$ cat config.mk
export PLATFORM = asap7
export DESIGN_NAME = mem_access_stage
export DESIGN_NICKNAME = d
export VERILOG_FILES = /design/src/rtl/cpu_pkg.sv /design/src/rtl/mem_wb_reg.sv /design/src/rtl/mem_access_stage.sv
export SDC_FILE = /design/constraint.sdc
export NUM_CORES = 1
export LEC_CHECK = 0
export ABC_AREA = 0
export BUFFER_PORTS_ARGS = -buffer_cell BUFx3_ASAP7_75t_R
export CORE_MARGIN = 0.75
export CORE_UTILIZATION = 56
export CORNER = WC
export DETAILED_ROUTE_END_ITERATION = 8
export PLACE_DENSITY = 0.88
export REMOVE_ABC_BUFFERS = 1
export SLEW_MARGIN = 20
export SYNTH_ARGS = -nofsm -noshare
export SYNTH_HDL_FRONTEND = slang
export SYNTH_SLANG_ARGS = --single-unit
$ cat constraint.sdc
# times in ps, capacitances in fF
create_clock -name clk -period 928 [get_ports clk]
set_input_delay 185.6 -clock clk [delete_from_list [all_inputs] [get_ports clk]]
set_output_delay 185.6 -clock clk [all_outputs]
set_load 0.5 [all_outputs]
$ cat src/rtl/cpu_pkg.sv
// Shared CPU definitions: MEM-stage FSM states, default widths and helpers.
package cpu_pkg;

    localparam int WIDTH_DEF   = 32;
    localparam int REG_IDX_W   = 5;
    localparam int TIMEOUT_DEF = 16;

    typedef enum logic [0:0] {
        IDLE = 1'b0,
        WAIT = 1'b1
    } state_t;

    // Word accesses must sit on a 4-byte boundary.
    function automatic logic is_misaligned(input logic [1:0] lsb);
        return lsb != 2'b00;
    endfunction

endpackage

$ cat src/rtl/mem_wb_reg.sv
// MEM/WB pipeline register: loads a completed (or faulting) instruction,
// otherwise presents a bubble so write-back never sees a stale write enable.
module mem_wb_reg import cpu_pkg::*; #(
    parameter int WIDTH = WIDTH_DEF
) (
    input  logic                 clk,
    input  logic                 reset,
    input  logic                 i_load,
    input  logic                 i_err,
    input  logic                 i_mem_ld,
    input  logic [WIDTH-1:0]     i_exe,
    input  logic [WIDTH-1:0]     i_mem,
    input  logic                 i_mem2reg,
    input  logic                 i_regwrite,
    input  logic [REG_IDX_W-1:0] i_rd,
    output logic [WIDTH-1:0]     o_exe,
    output logic [WIDTH-1:0]     o_mem,
    output logic                 o_mem2reg,
    output logic                 o_regwrite,
    output logic [REG_IDX_W-1:0] o_rd,
    output logic                 o_valid,
    output logic                 o_err
);

    logic [WIDTH-1:0]     r_exe;
    logic [WIDTH-1:0]     r_mem;
    logic                 r_mem2reg;
    logic                 r_regwrite;
    logic [REG_IDX_W-1:0] r_rd;
    logic                 r_valid;
    logic                 r_err;

    // Capture the instruction on load/error; a bubble clears the control bits
    // and keeps the data fields (memOut only changes when a load completes).
    always_ff @(posedge clk) begin
        if (reset) begin
            r_exe      <= '0;
            r_mem      <= '0;
            r_mem2reg  <= 1'b0;
            r_regwrite <= 1'b0;
            r_rd       <= '0;
            r_valid    <= 1'b0;
            r_err      <= 1'b0;
        end else if (i_load || i_err) begin
            r_exe      <= i_exe;
            r_mem2reg  <= i_mem2reg;
            r_rd       <= i_rd;
            r_valid    <= 1'b1;
            r_regwrite <= i_regwrite & ~i_err;
            r_err      <= i_err;
            if (i_mem_ld) begin
                r_mem <= i_mem;
            end
        end else begin
            r_mem2reg  <= 1'b0;
            r_regwrite <= 1'b0;
            r_valid    <= 1'b0;
            r_err      <= 1'b0;
        end
    end

    assign o_exe      = r_exe;
    assign o_mem      = r_mem;
    assign o_mem2reg  = r_mem2reg;
    assign o_regwrite = r_regwrite;
    assign o_rd       = r_rd;
    assign o_valid    = r_valid;
    assign o_err      = r_err;

endmodule

$ cat src/rtl/mem_access_stage.sv
// MEM pipeline stage: issues word loads/stores on a req/ack data port,
// stalls upstream while an access is outstanding, and fills MEM/WB.
module mem_access_stage import cpu_pkg::*; #(
    parameter int WIDTH   = WIDTH_DEF,
    parameter int TIMEOUT = TIMEOUT_DEF
) (
    input  logic                 clk,
    input  logic                 reset,
    input  logic                 in_valid,
    input  logic [WIDTH-1:0]     in_alu,
    input  logic [WIDTH-1:0]     in_sdata,
    input  logic [REG_IDX_W-1:0] in_rd,
    input  logic                 in_memread,
    input  logic                 in_memwrite,
    input  logic                 in_mem2reg,
    input  logic                 in_regwrite,
    output logic                 stall_out,
    output logic                 dmem_req,
    output logic                 dmem_we,
    output logic [WIDTH-1:0]     dmem_addr,
    output logic [WIDTH-1:0]     dmem_wdata,
    input  logic [WIDTH-1:0]     dmem_rdata,
    input  logic                 dmem_ack,
    output logic [WIDTH-1:0]     exeOut,
    output logic [WIDTH-1:0]     memOut,
    output logic                 Mem2Reg,
    output logic                 RegWrite,
    output logic [REG_IDX_W-1:0] wb_rd,
    output logic                 wb_valid,
    output logic                 mem_err
);

    localparam int               CNT_W    = (TIMEOUT > 1) ? $clog2(TIMEOUT) : 1;
    localparam logic [CNT_W-1:0] CNT_LAST = CNT_W'(TIMEOUT - 1);

    state_t           r_state;
    state_t           w_next;
    logic [CNT_W-1:0] r_cnt;
    logic [WIDTH-1:0] r_addr;
    logic [WIDTH-1:0] r_wdata;
    logic             r_we;

    logic w_is_mem;
    logic w_misaligned;
    logic w_in_wait;
    logic w_timeout;
    logic w_wb_load;
    logic w_wb_err;
    logic w_wb_mem_ld;

    assign w_is_mem     = in_valid & (in_memread | in_memwrite);
    assign w_misaligned = is_misaligned(in_alu[1:0]);
    assign w_in_wait    = (r_state == WAIT);
    assign w_timeout    = w_in_wait & ~dmem_ack & (r_cnt == CNT_LAST);

    // The instruction leaves MEM in the same cycle its access completes.
    assign stall_out  = w_is_mem & ~w_misaligned & ~(w_in_wait & (dmem_ack | w_timeout));
    assign dmem_req   = w_in_wait;
    assign dmem_we    = r_we & w_in_wait;
    assign dmem_addr  = r_addr;
    assign dmem_wdata = r_wdata;

    // State, timeout counter and latched bus request fields.
    always_ff @(posedge clk) begin
        if (reset) begin
            r_state <= IDLE;
            r_cnt   <= '0;
            r_addr  <= '0;
            r_wdata <= '0;
            r_we    <= 1'b0;
        end else begin
            r_state <= w_next;
            if (w_in_wait && !dmem_ack && !w_timeout) begin
                r_cnt <= r_cnt + 1'b1;
            end else begin
                r_cnt <= '0;
            end
            if (!w_in_wait && w_is_mem && !w_misaligned) begin
                r_addr  <= in_alu;
                r_wdata <= in_sdata;
                r_we    <= in_memwrite;
            end
        end
    end

    // Next state and MEM/WB load/error/bubble selection.
    always_comb begin
        w_next      = r_state;
        w_wb_load   = 1'b0;
        w_wb_err    = 1'b0;
        w_wb_mem_ld = 1'b0;
        unique case (r_state)
            IDLE: begin
                if (in_valid && !w_is_mem) begin
                    w_wb_load = 1'b1;
                end else if (w_is_mem && w_misaligned) begin
                    w_wb_err = 1'b1;
                end else if (w_is_mem) begin
                    w_next = WAIT;
                end
            end
            WAIT: begin
                if (dmem_ack) begin
                    w_wb_load   = 1'b1;
                    w_wb_mem_ld = in_memread;
                    w_next      = IDLE;
                end else if (w_timeout) begin
                    w_wb_err = 1'b1;
                    w_next   = IDLE;
                end
            end
            default: w_next = IDLE;
        endcase
    end

    mem_wb_reg #(
        .WIDTH (WIDTH)
    ) u_mem_wb_reg (
        .clk        (clk),
        .reset      (reset),
        .i_load     (w_wb_load),
        .i_err      (w_wb_err),
        .i_mem_ld   (w_wb_mem_ld),
        .i_exe      (in_alu),
        .i_mem      (dmem_rdata),
        .i_mem2reg  (in_mem2reg),
        .i_regwrite (in_regwrite),
        .i_rd       (in_rd),
        .o_exe      (exeOut),
        .o_mem      (memOut),
        .o_mem2reg  (Mem2Reg),
        .o_regwrite (RegWrite),
        .o_rd       (wb_rd),
        .o_valid    (wb_valid),
        .o_err      (mem_err)
    );

endmodule

==> results of run 1 <==
worst max-delay path, cell delays in order, from the launching register on:
cell,delay (ps)
DFFHQNx1,102
OR4x1,84
AO21x1,40
AND4x1,29
BUFx3,26
where the power goes:
group          total, mW  internal [mW]  switching, mW  leakage, nW
logic             0.0492         0.0298         0.0182         1140
clock network      0.160          0.106         0.0543          128
registers          0.158          0.154        0.00361          379
state kept, by name (all words and copies together), names as in the netlist:
register and count:
dmem_addr 32, dmem_wdata 32, u_mem_wb_reg.o_exe 32, u_mem_wb_reg.o_mem 32
u_mem_wb_reg.o_rd 5, r_cnt 4, dmem_req 1, r_we 1
u_mem_wb_reg.o_err 1, u_mem_wb_reg.o_mem2reg 1, u_mem_wb_reg.o_regwrite 1, u_mem_wb_reg.o_valid 1
stage by stage:
step	total power, mW	instances	setup WS [ps]	hold WS (ps)	instance area (µm²)
after CTS	0.3701	959	338.8	86.12	109.4
final	0.3679	959	341.8	89.37	109.4
after detailed placement	0.2120	929	360.1	90.42	103.2
after global placement	0.2115	929	366.3	87.83	103.2
after global routing	0.3772	959	329.5	81.65	109.4
after floorplan	0.1913	580	-112.2	86.79	78.08
area by class of cell:
cell class,count,share of cell area
sequential,143,0.3812
multi-input combinational,296,0.2759
timing repair buffer,255,0.2045
inverter,141,0.05692
clock buffer,27,0.05385
tap,94,0.02506
clock inverter,3,0.002533
synth_stat cells (all sizes together):
cell / instances / share of area
AND2: 3 / 0.0028
XOR2: 1 / 0.0017
BUF: 182 / 0.16
AND4: 1 / 0.0011
NAND2: 97 / 0.091
AND3: 5 / 0.0047
AO21: 2 / 0.0019
INV: 141 / 0.067
OR2: 2 / 0.0028
OA211: 133 / 0.17
OAI22: 2 / 0.0031
NOR2: 6 / 0.0057
OR4: 2 / 0.0022
DFFHQN: 143 / 0.45
OAI21: 3 / 0.0038
OR3: 39 / 0.037
per-layer routing:
| metal | vias up | share of wire | track usage |
|---|---|---|---|
| M6 | 2 | 0 | 0 |
| M4 | 160 | 0.12 | 0.04873 |
| M1 | 2481 | - | - |
| M2 | 3100 | 0.37 | 0.2217 |
| M5 | 2 | 0.072 | 0.04753 |
| M3 | 476 | 0.43 | 0.1798 |
| M7 | - | 0.00058 | 0 |
cell families after synthesis:
family | Yosys count | synth area share
xor gates and xnor gates | 1 | 0.001729
and+or+nand+nor | 155 | 0.1476
buffers and inverters | 323 | 0.2251
DFF | 143 | 0.4495
AOI/OAI and AO/OA | 140 | 0.1760
worst min path at each step:
stage	start	endpoint	slack (ps)	cells past startpoint
after global routing	in_regwrite	u_mem_wb_reg.o_regwrite	82	2
final	in_regwrite	u_mem_wb_reg.o_regwrite	89	2
after floorplan	dmem_addr[0]	dmem_addr[0]	87	2
after detailed placement	dmem_addr[1]	dmem_addr[1]	90	2
after CTS	reset	u_mem_wb_reg.o_valid	86	2
after global placement	dmem_addr[0]	dmem_addr[0]	88	2
==> run_results.csv, run 1 <==
group,metric,value,unit
outcome,status,"completed",
global_route,overflow,0,
synth,ys_warn_count,1,
drt,drc,0,
setup_path,critPathCapture,"stall_out",
cells_and_area,most-common-layout-cells,"BUFx3, DFFHQNx1, INVx1",
power,vdd_drop_max,1.773,mV
clocking,clk_latency,120,ps
place,hpwl,1230,µm
synth,yosysUniqueCellTypes,20,
drt,drt-pass1-iter-count,4,
synth,ys_seq_area_frac,0.4495,
clocking,cts_setup_buffers,0,
setup_path,cp-startpoint,"r_cnt[0]",
floorplanning,die_w,14.37,µm
clocking,cts_buffers,17,
clocking,cts_tree,"built",
drt,via_per_inst,6.487,
power,power_density,3363,nW/µm²
place,port-buffer-count,248,
cells_and_area,final_common_cell,"BUFx3",
floorplanning,row_count,47,
drt,wl_per_cell,1.802,µm
clocking,clock-sinks,143,
synth,avgSynthCellArea,0.1217,µm²
timing,rsz0062_at_grt,"no",
timing,period_share,0.6316,
global_route,globalRouteTotalUtil,0.1005,
setup_path,r2r_slack,404,ps
floorplanning,start_util,0.5687,
flow_run,drv_cap,0,
power,p_leak,1650,nW
clocking,ctsHoldBuffers,0,
cells_and_area,fillCellCount,828,
setup_path,r2r_start,"dmem_req",
clocking,htree_levels,4,
cells_and_area,drive_gt1_frac,0.4925,
timing,hold_viol,0,
timing,tightest_slew,271.4,ps
setup_path,worstSetupPathType,"flop to primary output",
place,place_congestion,0.5777,
timing,slew_violations,0,
timing,fin_crit,586.2,ps
setup_path,cp_max_fo,5,
timing,fin_worst_skew,7.814,ps
cells_and_area,diodes,0,
clocking,clockBufferDepth,2,
global_route,grt_max_degree,93,
drt,ant_nets,0,
synth,ys_ff_latch,143,
cells_and_area,multi_input_area,30.18,µm²
synth,synthCells,762,
cells_and_area,area_growth,17.92,%
timing,clock.fmax,1.706,GHz
clocking,cts_root_buffer,"BUFx4",
timing,slew_headroom,0.1518,
floorplanning,core-area,163.1,µm²
synth,synth_area,92.76,µm²
drt,dr_wl_m3,750,µm
drt,m4_length,215,µm
drt,routed_wirelength,1728,µm
clocking,post_cts_resized,0,
floorplanning,io_pins,249,
cells_and_area,utilization,0.6707,
setup_path,end_kind,"primary output",
setup_path,r2r_cells,5,
global_route,grt_pass1_vias,5894,
setup_path,critPathRequiredTime,742,ps
clocking,clkTransAtPathRegs,22,ps
drt,m2Wirelength,636,µm
drt,vias,6221,
drt,drtIter0Drc,245,
timing,fin_setup_tns,0,ps
setup_path,critPathLaunchType,"flop",
cells_and_area,regArea,41.70,µm²
timing,finalSetupViolCount,0,
setup_path,r2r-end,"dmem_addr[10]",
floorplanning,die_area,206.5,µm²
floorplanning,die_h,14.37,µm
setup_path,crit_arrival,401,ps
cells_and_area,nets,963,
min_path,hp-class,"input pin to flop",
global_route,grt_pass1_wl,2744,µm
Note: power is estimated with default switching activity, not from simulation.
==> run 2: changes to the inputs <==
Settings changed: CORE_UTILIZATION 56 to 52, PLACE_DENSITY 0.88 to 0.82.
Clock period 928 ps to 610 ps, I/O delays scaled along.
==> run 2 against run 1 <==
  * Setup slack got worse by 250 ps
  * Power grew 59%
  * Sequential cell count unchanged
  * Die area rose by 6.9%
  * Clock-buffer cell count unchanged
  * Critical endpoint unchanged
==> run_results.csv, run 2 (synthesized netlist as in run 1, its figures left out) <==
group,metric,value,unit
drt,m2Wirelength,679,µm
clocking,clkTransAtPathRegs,24,ps
clocking,htree_levels,4,
drt,vias,6178,
timing,period_share,0.8521,
timing,slew_headroom,0.3143,
setup_path,slowest_delay,101,ps
cells_and_area,diodes,0,
setup_path,critPathRequiredTime,488,ps
timing,fin_setup_tns,0,ps
cells_and_area,final_common_cell,"BUFx3",
power,p_leak,1681,nW
drt,drc,0,
clocking,clk_latency,121,ps
floorplanning,die_area,220.7,µm²
clocking,clock-sinks,143,
flow_run,drv_cap,0,
min_path,hold_depth,2,
floorplanning,core-area,176.5,µm²
timing,clock.fmax,1.924,GHz
cells_and_area,regArea,41.70,µm²
power,power_density,5280,nW/µm²
place,place_congestion,0.5499,
timing,finalSetupViolCount,0,
clocking,clockBufferDepth,2,
cells_and_area,nets,968,
timing,fin_crit,519.8,ps
setup_path,worstSetupPathType,"flop to primary output",
drt,m4_length,179,µm
global_route,globalRouteTotalUtil,0.09715,
setup_path,crit_arrival,398,ps
clocking,ctsHoldBuffers,0,
cells_and_area,area_growth,19.48,%
setup_path,end_kind,"primary output",
drt,routed_wirelength,1761,µm
timing,fin_worst_skew,8.058,ps
setup_path,r2r_start,"dmem_req",
global_route,grt_pass1_wl,2789,µm
drt,wl_per_cell,1.815,µm
clocking,cts_setup_buffers,0,
timing,rsz0062_at_grt,"no",
timing,tightest_slew,219.4,ps
drt,top_layer,"M5",
outcome,status,"completed",
global_route,overflow,0,
timing,holdWs,23.53,ps
setup_path,worstPathCellList,"OR4x1 > AO21x1 > AND4x1 > BUFx3",
drt,drt-pass1-iter-count,4,
setup_path,cp-startpoint,"r_cnt[0]",
cells_and_area,utilization,0.6280,
drt,dr_wl_m3,766,µm
min_path,hp-class,"input pin to flop",
setup_path,cp_max_fo,5,
cells_and_area,drive_gt1_frac,0.4966,
clocking,cts_root_buffer,"BUFx4",
global_route,grt_pass1_vias,5919,
drt,ant_nets,0,
place,port-buffer-count,248,
cells_and_area,most-common-layout-cells,"BUFx3, DFFHQNx1, INVx1",
floorplanning,io_pins,249,
place,hpwl,1267,µm
drt,drtIter0Drc,165,
floorplanning,row_count,49,
clocking,cts_tree,"built",
setup_path,r2r_cells,5,
power,vdd_drop_max,2.315,mV
place,place_ws,148.6,ps
timing,hold_viol,0,
floorplanning,die_w,14.86,µm
timing,setup_slack,90.21,ps
timing,slew_violations,0,
cells_and_area,multi_input_area,30.18,µm²
clocking,cts_buffers,17,
setup_path,cp_slowest_cell,"DFFHQNx1",
place,postPlaceCellArea,103.9,µm²
setup_path,critPathLaunchType,"flop",
min_path,hold_start,"reset",
clocking,post_cts_resized,0,
cells_and_area,fillCellCount,896,
cells_and_area,post-route-cell-area,110.8,µm²
floorplanning,die_h,14.86,µm
drt,via_per_inst,6.369,
global_route,grt_max_degree,76,
floorplanning,start_util,0.5257,
-- run 2: cell types whose count changed in the layout (fill, tap and decap cells not counted) --
| cell | change |
|---|---|
| BUFx3 | +3 |
| BUFx4f | +1 |
| INVx6 | +1 |
| BUFx5 | +1 |
| INVx3 | +1 |
| BUFx10 | -4 |
| BUFx24 | +3 |
| BUFx6f | +1 |
-- run 2: path summary, 6_finish.rpt --
check / end / slack (ps)
worst max register to register: u_mem_wb_reg.o_exe[13] / 142
worst min-delay path: u_mem_wb_reg.o_valid / 24
worst min register to register: dmem_addr[0] / 91
worst max-delay path: stall_out / 90
-- run 2: layer usage --
| layer | track usage | up-vias |
|---|---|---|
| M6 | 0 | 0 |
| M7 | 0 | - |
| M1 | - | 2493 |
| M2 | 0.2118 | 3120 |
| M5 | 0.05485 | 0 |
| M3 | 0.1741 | 406 |
| M4 | 0.04017 | 159 |
-- run 2: per-stage QoR --
step / total power [mW] / instances
2_1_floorplan: 0.2905 / 580
3_3_place_gp: 0.3215 / 938
3_5_place_dp: 0.3223 / 938
4_1_cts: 0.5888 / 970
5_1_grt: 0.6002 / 970
6_report: 0.5852 / 970
-- run 2: where the power goes --
part	leakage, nW	internal [mW]	switching [mW]
Sequential	379	0.235	0.00541
Combinational	1160	0.0455	0.0278
Clock	146	0.182	0.0878
Total	1680	0.462	0.121
-- run 2: worst max-delay path, delay by kind of cell (launching register included) --
kind / cells / cell delay [ps]
flops: 1 / 101
compound gates: 1 / 40
simple gates: 2 / 110
buf+inv: 1 / 26
-- run 2: area by class of cell --
| cell class | count | share of cell area |
|---|---|---|
| Sequential cell | 143 | 0.3763 |
| Multi-Input combinational cell | 296 | 0.2723 |
| Timing Repair Buffer | 260 | 0.2066 |
| Clock buffer | 27 | 0.05868 |
| Inverter | 141 | 0.05618 |
| Tap cell | 98 | 0.02579 |
| Clock inverter | 5 | 0.004210 |
==> run 3: changes to the inputs <==
Settings changed: SYNTH_HIERARCHICAL set to 1, SYNTH_MINIMUM_KEEP_SIZE set to 0.
==> run 3 against run 2 <==
  * Via count increased by 3.2%
  * Routed wire length increased by 5.1%
  * Sequential cell count unchanged
  * Global-route usage about the same
  * Combinational power decreased by 0.9%
  * Clock-buffer cell count decreased by 1
  * Sequential power about the same
  * Critical path depth unchanged
  * Die area increased by 4.4%
  * Maximum frequency increased by 1.7%
  * First-iteration DRC count increased by 64%
  * Critical path type unchanged
  * Critical endpoint unchanged
==> run_results.csv, run 3 <==
group,metric,value,unit
outcome,status,"completed",
setup_path,cp_top_family,"flip-flops",
place,hpwl,1329,µm
place,place_congestion,0.5566,
place,port-buffer-count,248,
synth,synth_commonest_cells,"INVx1, DFFHQNx1, OA211x2",
global_route,globalRouteTotalUtil,0.09685,
setup_path,cp_slowest_cell,"DFFHQNx1",
drt,via_per_inst,6.531,
synth,ys_seq_area_frac,0.4285,
setup_path,critPathRequiredTime,488,ps
timing,hold_viol,0,
timing,period_share,0.8381,
timing,rsz0062_at_grt,"no",
global_route,overflow,0,
power,power_density,4880,nW/µm²
timing,finalSetupViolCount,0,
clocking,post_cts_resized,0,
place,postPlaceCellArea,104.0,µm²
power,vdd_drop_max,2.136,mV
clocking,cts_root_buffer,"BUFx4",
timing,fin_worst_skew,7.283,ps
flow_run,drv_cap,0,
drt,m4_length,264,µm
setup_path,cp_max_fo,5,
cells_and_area,nets,973,
timing,fin_crit,511.2,ps
clocking,clkTransAtPathRegs,22,ps
clocking,clockBufferDepth,2,
floorplanning,die_w,15.18,µm
timing,slew_violations,0,
power,p_leak,1632,nW
drt,m2Wirelength,730,µm
drt,dr_wl_m3,777,µm
floorplanning,start_util,0.5276,
clocking,htree_levels,4,
cells_and_area,drive_gt1_frac,0.4943,
clocking,cts_buffers,17,
setup_path,slowest_delay,103,ps
drt,routed_wirelength,1850,µm
setup_path,worstSetupPathType,"flop to primary output",
global_route,grt_pass1_vias,6095,
setup_path,end_kind,"primary output",
synth,yosysMostFrequentCell,"INVx1",
global_route,grt_max_degree,49,
floorplanning,io_pins,249,
floorplanning,row_count,50,
floorplanning,die_area,230.4,µm²
cells_and_area,area_growth,12.47,%
synth,yosysUniqueCellTypes,20,
synth,avgSynthCellArea,0.1272,µm²
power,power.total,534.0,µW
cells_and_area,diodes,0,
clocking,cts_setup_buffers,0,
drt,ant_nets,0,
cells_and_area,most-common-layout-cells,"BUFx3, DFFHQNx1, INVx1",
clocking,cts_tree,"built",
synth,synthArstFlopShare,0,
timing,slew_headroom,0.3986,
setup_path,path_buf_inv,1,
drt,drt-pass1-iter-count,4,
clocking,clk_latency,121,ps
synth,synthCells,765,
drt,wl_per_cell,1.895,µm
synth,yosysTopAreaCell,"DFFHQNx1",
setup_path,crit_arrival,389,ps
drt,drc,0,
synth,synth_area,97.31,µm²
synth,synthDominantCellAreaShare,0.4285,
synth,synthTopCellsByArea,"DFFHQNx1, OA211x2, BUFx6f",
timing,tightest_slew,192.5,ps
setup_path,critPathLaunchType,"flop",
synth,ys_ff_latch,143,
cells_and_area,final_common_cell,"BUFx3",
cells_and_area,fillCellCount,926,
clocking,ctsHoldBuffers,0,
min_path,hp-class,"input pin to flop",
clocking,clock-sinks,143,
cells_and_area,regArea,41.70,µm²
synth,synth-main-ff-cell,"DFFHQNx1",
cells_and_area,multi_input_area,30.17,µm²
cells_and_area,post-route-cell-area,109.4,µm²
floorplanning,core-area,184.4,µm²
timing,clock.fmax,1.956,GHz
setup_path,worstPathCellList,"OR4x1 > AO21x1 > AND3x1 > BUFx3",
drt,drtIter0Drc,270,
drt,vias,6374,
global_route,grt_pass1_wl,2895,µm
floorplanning,die_h,15.18,µm
synth,ys_warn_count,33,
==> run 3: cell types whose count changed in the layout (fill, tap and decap cells not counted), moves of 3 or more <==
cell and delta:
NAND2x1 -27, AO21x1 +65, INVx1 +3, BUFx10 +3, BUFx24 -5, OR3x1 -37
==> run 3: worst register-to-register path, delay by kind of cell (launching register included) <==
kind | cells | stage delay [ps]
AOI/OAI and AO/OA | 3 | 97
buffers and inverters | 1 | 81
DFF | 1 | 103
and+or+nand+nor | 3 | 186
==> run 3: cell type report <==
| class | instances | area share |
|---|---|---|
| Sequential cell | 143 | 0.3810 |
| Clock inverter | 5 | 0.003997 |
| Tap cell | 100 | 0.02665 |
| Inverter | 144 | 0.05782 |
| Multi-Input combinational cell | 298 | 0.2756 |
| Timing Repair Buffer | 260 | 0.2088 |
| Clock buffer | 26 | 0.04610 |
==> run 3: cell families (layout without fill, tap and decap cells) <==
logic type             after synthesis  in the layout  synth area share
buffers and inverters              324            435            0.2615
flip-flops                         143            143            0.4285
AO/OA/AOI/OAI                      205            205            0.2254
AND/OR/NAND/NOR                     92             92           0.08301
XOR/XNOR                             1              1          0.001648
==> run 3: path summary, 6_finish.rpt <==
path                            slack (ps)    startpoint                       to  cells after the start
worst max-delay path                    99      r_cnt[0]                stall_out                      4
worst min-delay path                    23   in_regwrite  u_mem_wb_reg/o_regwrite                      2
worst max register to register         121      r_cnt[0]   u_mem_wb_reg/o_mem[20]                      7
worst min register to register          81  dmem_addr[1]             dmem_addr[1]                      1
==> run 3: where the power goes <==
group | internal [mW] | switching (mW) | total [mW]
clock | 0.136 | 0.0843 | 0.220
combinational | 0.0435 | 0.0292 | 0.0738
sequential | 0.234 | 0.00545 | 0.240
==> run 3: stage by stage <==
stage          worst slack (ps)  instances  setup TNS (ps)  hold WS, ps    util
3_3_place_gp              114.2        945               0        80.64  0.5636
6_report                  98.76        976               0        23.04  0.5934
4_1_cts                   94.43        976               0        19.11  0.5934
2_1_floorplan            -373.2        585          -34743        77.10       -
3_5_place_dp              110.5        945               0        80.18  0.5636
5_1_grt                   78.11        976               0        15.09  0.5934
==> run 3: metal layers <==
layer  up-vias  share of wire  track usage
M7           -              0            0
M6           0              0            0
M2        3257           0.39       0.2242
M1        2530              -            -
M4         112           0.14      0.05855
M3         475           0.42       0.1647
M5           0          0.042      0.03285
